[config.mk]
export PLATFORM = asap7
export DESIGN_NAME = paddle_ctl
export DESIGN_NICKNAME = d
export VERILOG_FILES = /design/src/rtl/paddle_ctl.sv
export SDC_FILE = /design/constraint.sdc
export NUM_CORES = 1
export LEC_CHECK = 0
export CAP_MARGIN = 30
export CORE_ASPECT_RATIO = 0.75
export CORE_MARGIN = 3
export CORE_UTILIZATION = 45
export CORNER = WC
export CTS_CLUSTER_DIAMETER = 40
export DETAILED_ROUTE_END_ITERATION = 12
export DONT_BUFFER_PORTS = 1
export HOLD_SLACK_MARGIN = 2.0
export MAX_ROUTING_LAYER = M5
export PLACE_DENSITY = 0.73
export SLEW_MARGIN = 20
export SYNTH_ARGS = -nofsm -noshare
export SYNTH_HDL_FRONTEND = slang
export SYNTH_SLANG_ARGS = --single-unit
[constraint.sdc]
# times in ps, capacitances in fF
create_clock -name pclk -period 490 [get_ports pclk]
set_clock_uncertainty 20 [all_clocks]
set_input_delay 24.5 -clock pclk [delete_from_list [all_inputs] [get_ports pclk]]
set_output_delay 24.5 -clock pclk [all_outputs]
set_load 10 [all_outputs]
[src/rtl/paddle_ctl.sv]
// Paddle controller for an Arkanoid-style playfield.
// Tracks the mouse horizontally, clamped so the paddle stays inside [X_MIN, X_MAX].
// A left click drops the paddle with accelerating speed to Y_LAND.
// It holds there until the mouse moves, then climbs back to Y_REST, one pixel per frame.
// Optional build macro SMOOTH_EN: x moves toward the target on frame_tick only,
// by at most MAX_STEP pixels per tick. Without it, x follows the target every cycle.
module paddle_ctl #(
  parameter int X_MIN     = 0,
  parameter int X_MAX     = 800,
  parameter int PAD_W     = 128,
  parameter int Y_REST    = 500,
  parameter int Y_LAND    = 535,
  parameter int STEP_W    = 17,
  parameter int STEP_INIT = 100000,
  parameter int STEP_DEC  = 200,
  parameter int STEP_MIN  = 1000,
  parameter int MAX_STEP  = 8
) (
  input  logic        pclk,
  input  logic        reset,
  input  logic        frame_tick,
  input  logic [11:0] mouse_xpos,
  input  logic        mouse_left,
  output logic [11:0] xpos,
  output logic [11:0] ypos,
  output logic        falling,
  output logic        landed
);

  typedef enum logic [1:0] {
    TRACK,
    FALL,
    HOLD,
    RISE
  } state_t;

  localparam logic [12:0]       X_LO  = 13'(X_MIN);
  localparam logic [12:0]       X_HI  = 13'(X_MAX - PAD_W);
  localparam logic [11:0]       Y_R   = 12'(Y_REST);
  localparam logic [11:0]       Y_L   = 12'(Y_LAND);
  localparam logic [STEP_W-1:0] D_INI = STEP_W'(STEP_INIT);
  localparam logic [STEP_W-1:0] D_DEC = STEP_W'(STEP_DEC);
  localparam logic [STEP_W-1:0] D_MIN = STEP_W'(STEP_MIN);
  // Above this delay, subtracting STEP_DEC still leaves more than the floor.
  localparam logic [STEP_W:0]   D_FLR = (STEP_W + 1)'(STEP_MIN + STEP_DEC);

  state_t            state, state_n;
  logic [11:0]       xpos_n, ypos_n;
  logic [11:0]       xhold, xhold_n;
  logic [STEP_W-1:0] delay, delay_n;
  logic [STEP_W-1:0] step_cnt, step_n;
  logic [STEP_W-1:0] delay_dec;
  logic              left_d;
  logic              click;
  logic [11:0]       tgt;
  logic [12:0]       mx13;

  assign click   = mouse_left & ~left_d;
  assign falling = (state == FALL);
  assign landed  = (state == HOLD);

  // Clamp the raw mouse x so the whole paddle stays inside the playfield.
  always_comb begin
    mx13 = {1'b0, mouse_xpos};
    if (mx13 < X_LO)
      tgt = X_LO[11:0];
    else if (mx13 > X_HI)
      tgt = X_HI[11:0];
    else
      tgt = mouse_xpos;
  end

  // Next fall delay: shrink by STEP_DEC but never below STEP_MIN, without underflow.
  always_comb begin
    if ({1'b0, delay} > D_FLR)
      delay_dec = delay - D_DEC;
    else
      delay_dec = D_MIN;
  end

`ifdef SMOOTH_EN
  localparam logic [11:0] M_STEP = 12'(MAX_STEP);
  logic [11:0] xpos_step;
  logic [11:0] xdiff;

  // Move one bounded step toward the target, never past it.
  always_comb begin
    if (tgt > xpos) begin
      xdiff     = tgt - xpos;
      xpos_step = xpos + ((xdiff > M_STEP) ? M_STEP : xdiff);
    end else begin
      xdiff     = xpos - tgt;
      xpos_step = xpos - ((xdiff > M_STEP) ? M_STEP : xdiff);
    end
  end
`endif

  // Next-state and datapath decode.
  always_comb begin
    state_n = state;
    xpos_n  = xpos;
    ypos_n  = ypos;
    delay_n = delay;
    step_n  = step_cnt;
    xhold_n = xhold;

    if (state == TRACK || state == RISE) begin
`ifdef SMOOTH_EN
      if (frame_tick)
        xpos_n = xpos_step;
`else
      xpos_n = tgt;
`endif
    end

    unique case (state)
      TRACK: begin
        ypos_n = Y_R;
        if (click) begin
          state_n = FALL;
          delay_n = D_INI;
          step_n  = D_INI;
        end
      end
      FALL: begin
        if (step_cnt != '0) begin
          step_n = step_cnt - STEP_W'(1);
        end else begin
          ypos_n  = ypos + 12'd1;
          delay_n = delay_dec;
          step_n  = delay_dec;
          // Leave for HOLD on the same edge that lands the last pixel.
          if (ypos + 12'd1 == Y_L) begin
            state_n = HOLD;
            xhold_n = mouse_xpos;
          end
        end
      end
      HOLD: begin
        ypos_n = Y_L;
        if (mouse_xpos != xhold)
          state_n = RISE;
      end
      RISE: begin
        if (frame_tick) begin
          ypos_n = ypos - 12'd1;
          if (ypos - 12'd1 == Y_R)
            state_n = TRACK;
        end
      end
    endcase
  end

  // State and datapath registers with synchronous reset.
  always_ff @(posedge pclk) begin
    if (reset) begin
      state    <= TRACK;
      xpos     <= X_LO[11:0];
      ypos     <= Y_R;
      xhold    <= '0;
      delay    <= '0;
      step_cnt <= '0;
      left_d   <= 1'b0;
    end else begin
      state    <= state_n;
      xpos     <= xpos_n;
      ypos     <= ypos_n;
      xhold    <= xhold_n;
      delay    <= delay_n;
      step_cnt <= step_n;
      left_d   <= mouse_left;
    end
  end

endmodule

# [Word-level counts from Yosys, hierarchy flattened]
# Index checks and enable logic that the tools add are counted.
[totals] wordCells=54 output_inout_bits=26 ff_bits=73 in_bits=16
[classes] n_bitwise=3 order_cmp=2 n_mux=17 n_reduce_logical=9 n_eq_ne=12 n_addsub=4
[op_table] operator="2-to-1 mux 17 bit" n=4
[op_table] operator="case mux 17 bit (2 select lines)" n=2
[op_table] operator="case mux 12 bit (4 select lines)" n=1
[op_table] operator="2-to-1 mux 12 bit" n=3
[op_table] operator="> comparator 17 x 11 -> 1 bit, second input constant" n=1
[op_table] operator="nonzero test 17 bit" n=1
[op_table] operator="subtractor 17 x 1 -> 17 bit, second input constant" n=1
[op_table] operator="subtractor 17 x 8 -> 17 bit, second input constant" n=1
[op_table] operator="adder 12 x 1 -> 12 bit, second input constant" n=1
[op_table] operator="equality test 12 x 10 -> 1 bit, second input constant" n=1
[op_table] operator="equality test 12 x 9 -> 1 bit, second input constant" n=1
[op_table] operator="> comparator 12 x 10 -> 1 bit, second input constant" n=1
[op_table] operator="2-to-1 mux 2 bit" n=6
[op_table] operator="!= test 12 bit" n=1
[op_table] operator="subtractor 12 x 1 -> 12 bit, second input constant" n=1
[op_table] operator="case mux 2 bit (4 select lines)" n=1
[op_table] operator="!= test 2 x 1 -> 1 bit, second input constant" n=3
[op_table] operator="!= test 2 bit, second input constant" n=3
[op_table] operator="AND reduction 3 bit" n=2
[op_table] operator="AND reduction 6 bit" n=1
[op_table] operator="equality test 2 bit, second input constant" n=2
[op_table] operator="AND reduction 2 bit" n=2
[op_table] operator="equality test 2 x 1 -> 1 bit, second input constant" n=1
[op_table] operator="zero test 2 bit" n=1
[op_table] operator="4 further kinds" n=5

# [Depth between registers and ports, before layout]
[logic_depth] ltp_word=5 mapped_depth=11 depth_no_buf=7

# [Worst setup path after synthesis]
# No wires, ideal clock.
[synth_timing] kind="flip-flop to flip-flop" startpoint="register ypos[3]" endpoint="register xhold[8]" n_path_buf=5 setup_slack_ps=-74.3 stages_incl_launch_ff=12 t_required_ps=443.2 synth_period_minus_slack_ps=564.3 t_arrival_ps=517.5 setup_time_ps=26.8 path_cell_list="DFFHQNx1 -> BUFx6f -> OR4x1 -> BUFx6f -> OR4x1 -> OA22x2 -> OR4x1 -> BUFx6f -> BUFx12f -> NAND2x1 -> OA211x2 -> BUFx6f"
[synth_via] elab_chain_len=3
[synth_rtl] item="start: declaration" line_no="25" rtl="output logic [11:0] ypos,"
[synth_rtl] item="start signal: assignment" line_no="167" rtl="ypos <= ypos_n;"
[synth_rtl] item="adder 12 x 1 -> 12 bit" line_no="133" rtl="if (ypos + 12'd1 == Y_L) begin"
[synth_rtl] item="equality test 12 x 10 -> 1 bit" line_no="133"
[synth_rtl] item="AND reduction 3 bit (no source line)"
[synth_rtl] item="end signal: assignment" line_no="168" rtl="xhold <= xhold_n;"
[synth_rtl] item="end: declaration" line_no="49" rtl="logic [11:0] xhold, xhold_n;"
# Every way passes these cells.
# A chain may end at the register's enable or synchronous reset.

# [Final worst setup path]
[layout_timing] startpoint="register ypos[9]" endpoint="register xhold[3]"
# Same word-level chain as after synthesis.

==> flow_summary.json <==
{
  "crit_path_frequent_cell": "OR4x1",
  "grt.overflow.total": 0,
  "p_per_area_nw_per_um2": 5070,
  "wire_per_inst_um": 2.30,
  "ant_nets": 0,
  "core-area_um2": 147,
  "area_delta_synth_final_pct": 13.9,
  "slew_violations": 0,
  "clockRootBuffer": "BUFx4",
  "grt_pass1_wl_um": 2580,
  "grt_use_total": 0.0746,
  "period_minus_slack_ps": 494,
  "relSlewSlack": 0.347,
  "cpPeakStageDelay_ps": 87,
  "fillCellCount": 696,
  "yosysUniqueCellTypes": 37,
  "worstSkewPairLatency_ps": 93,
  "grt_pass1_vias": 5015,
  "ios": 42,
  "port_buffers": 0,
  "drc_errors": 0,
  "die_w_um": 20.3,
  "tns_ps": -12.8,
  "gp_congestion": 0.611,
  "yosys_warnings": 1,
  "ctsLongestPathBuffers": 2,
  "worstSetupPathType": "reg -> reg",
  "vias_per_cell": 7.62,
  "max_cap_viol_count": 0,
  "critPathMaxFanout": 17,
  "setup_violations": 8,
  "syn_area_um2": 69.4,
  "min_path_type": "in -> reg",
  "synth.ff_latch_count": 71,
  "htreeDepth": 3,
  "nets": 660,
  "grt_max_degree": 44,
  "cts_tree": "built",
  "worstPathArrival_ps": 546,
  "vias": 5506,
  "synthCells": 558,
  "violations": "setup timing",
  "critPathSlowestCell": "DFFHQNx1",
  "timing.final.ws_setup_ps": -3.72,
  "synthArstFlopShare": 0,
  "crit_path_end_kind": "flip-flop",
  "final_area_um2": 79.0,
  "path_delay_family": "simple AND/OR/NAND/NOR gates",
  "placed_area_um2": 71.5,
  "dieArea_um2": 341,
  "cp.required_ps": 542,
  "antenna_cells_inserted": 0,
  "run_status": "finished, violations left",
  "ys.flop_type": "DFFHQNx1",
  "hold_viol": 0,
  "finalCoreUtilization": 0.538,
  "tightest_slew_ps": 209,
  "syn_area_per_cell_um2": 0.124,
  "path_clk_slew_ps": 36,
  "drt_iter0_markers": 177,
  "p_leak_nw": 1030,
  "startpoint_type": "flip-flop",
  "rsz0062_at_grt": "true",
  "drive_gt1_frac": 0.451,
  "start_util": 0.472,
  "post-route-period-util": 1.01,
  "post-place-ws_ps": 4.53,
  "fmax_mhz": 2030,
  "path_buf_inv": 1,
  "wl_um": 1660,
  "fp-row-count": 38,
  "synth_seq_area_share": 0.299,
  "numCtsBuffers": 9,
  "dpl.hpwl_um": 1170,
  "cp_cell_sequence": "OR4x1, OR4x1, OA22x2, OR4x1, BUFx6f, NAND2x1, OA211x2",
  "drt_pass1_iterations": 6,
  "die_y_um": 16.8,
  "cts_sinks": 71,
  "peakVddDrop_mv": 1.79
}
## cells in the final DEF, fill, tap and decap left out, drive strengths merged, types with 7 or more instances in the layout
| cell | synthesis | routed |
|---|---|---|
| XNOR2 | 15 | 15 |
| OAI21 | 8 | 8 |
| XOR2 | 15 | 15 |
| INV | 48 | 50 |
| OR3 | 25 | 25 |
| AND3 | 21 | 21 |
| AND5 | 7 | 7 |
| AND4 | 16 | 16 |
| AO32 | 15 | 15 |
| OR4 | 9 | 9 |
| NAND2 | 34 | 34 |
| OA211 | 26 | 26 |
| NOR2 | 23 | 23 |
| AND2 | 21 | 21 |
| OA21 | 30 | 30 |
| AOI21 | 23 | 23 |
| DFFHQN | 71 | 71 |
| OR2 | 14 | 14 |
| AO21 | 37 | 37 |
| BUF | 67 | 153 |
## cell usage after synthesis, types with 14 or more instances
cell type / n / share of area
BUFx2: 48 / 0.050
DFFHQNx1: 71 / 0.30
OR2x2: 14 / 0.018
XOR2x2: 15 / 0.035
AO32x1: 15 / 0.025
BUFx6f: 17 / 0.036
NAND2x1: 34 / 0.043
NOR2x1: 23 / 0.029
OA21x2: 30 / 0.044
OR3x1: 25 / 0.032
XNOR2x2: 15 / 0.035
AND3x1: 21 / 0.026
AND2x2: 21 / 0.026
AO21x1: 37 / 0.047
INVx1: 47 / 0.030
OA211x2: 26 / 0.044
AOI21x1: 23 / 0.039
AND4x1: 16 / 0.024
## cell families after synthesis
family / after synthesis / synth area share
DFF: 71 / 0.299
other: 1 / 0.000631
xor gates and xnor gates: 30 / 0.0694
and+or+nand+nor: 178 / 0.240
buffers and inverters: 115 / 0.122
AOI/OAI and AO/OA: 163 / 0.269
## state kept, by name (all words and copies together), names as in the netlist
name and flops:
delay 17, left_d 1, xhold 12, step_cnt 17
xpos 10, ypos 12, state 2
## worst paths after layout
kind	startpoint	endpoint	slack [ps]	cells past startpoint
setup / recovery	ypos[9]	xhold[3]	-4	7
setup reg to reg	ypos[9]	xhold[3]	-4	7
hold reg to reg	xpos[9]	xpos[9]	68	1
hold / removal	mouse_xpos[8]	xpos[2]	8	4
## tightest hold or removal path, delay by kind of cell
family / cells / cell delay (ps)
buf+inv: 1 / 27
compound gates: 3 / 92
## final cells by class
type | count | area (µm²) | area share
multi-input cells | 371 | 40.6 | 0.515
flip-flops and latches | 71 | 20.7 | 0.262
tie cells | 2 | 0.0875 | 0.00111
repair buffers | 141 | 10.8 | 0.136
clock inverters | 2 | 0.175 | 0.00222
inverters | 48 | 2.13 | 0.0270
clock buffers | 12 | 2.23 | 0.0282
well taps | 76 | 2.22 | 0.0281
## timing repair
item | CTS | global route
hold buffers | 59 | 0
endpoints found under the hold margin | 57 | 0
setup buffers | 0 | 4
endpoints found under the setup margin | 0 | 18
## metrics by stage
stage / hold slack (ps) / power, mW / cells
after floorplan: 15.5 / 0.252 / 559
after global placement: 6.11 / 0.264 / 646
after detailed placement: 4.06 / 0.266 / 646
after CTS: 2.57 / 0.395 / 719
after global routing: 5.18 / 0.411 / 723
final: 8.07 / 0.400 / 723
## metal layers
metal,vias up,global-route usage,routed length [µm]
M1,2107,-,-
M2,2954,0.138,645
M3,407,0.101,713
M4,38,0.0310,271
M5,0,0.00977,33
M6,0,-,0
M7,-,-,0
## where the power goes
part / switching [mW] / internal, mW / total, mW
clock network: 0.0497 / 0.0756 / 0.125
registers: 0.00600 / 0.145 / 0.152
logic: 0.0622 / 0.0603 / 0.123
Note: power is estimated with default switching activity, not from simulation.
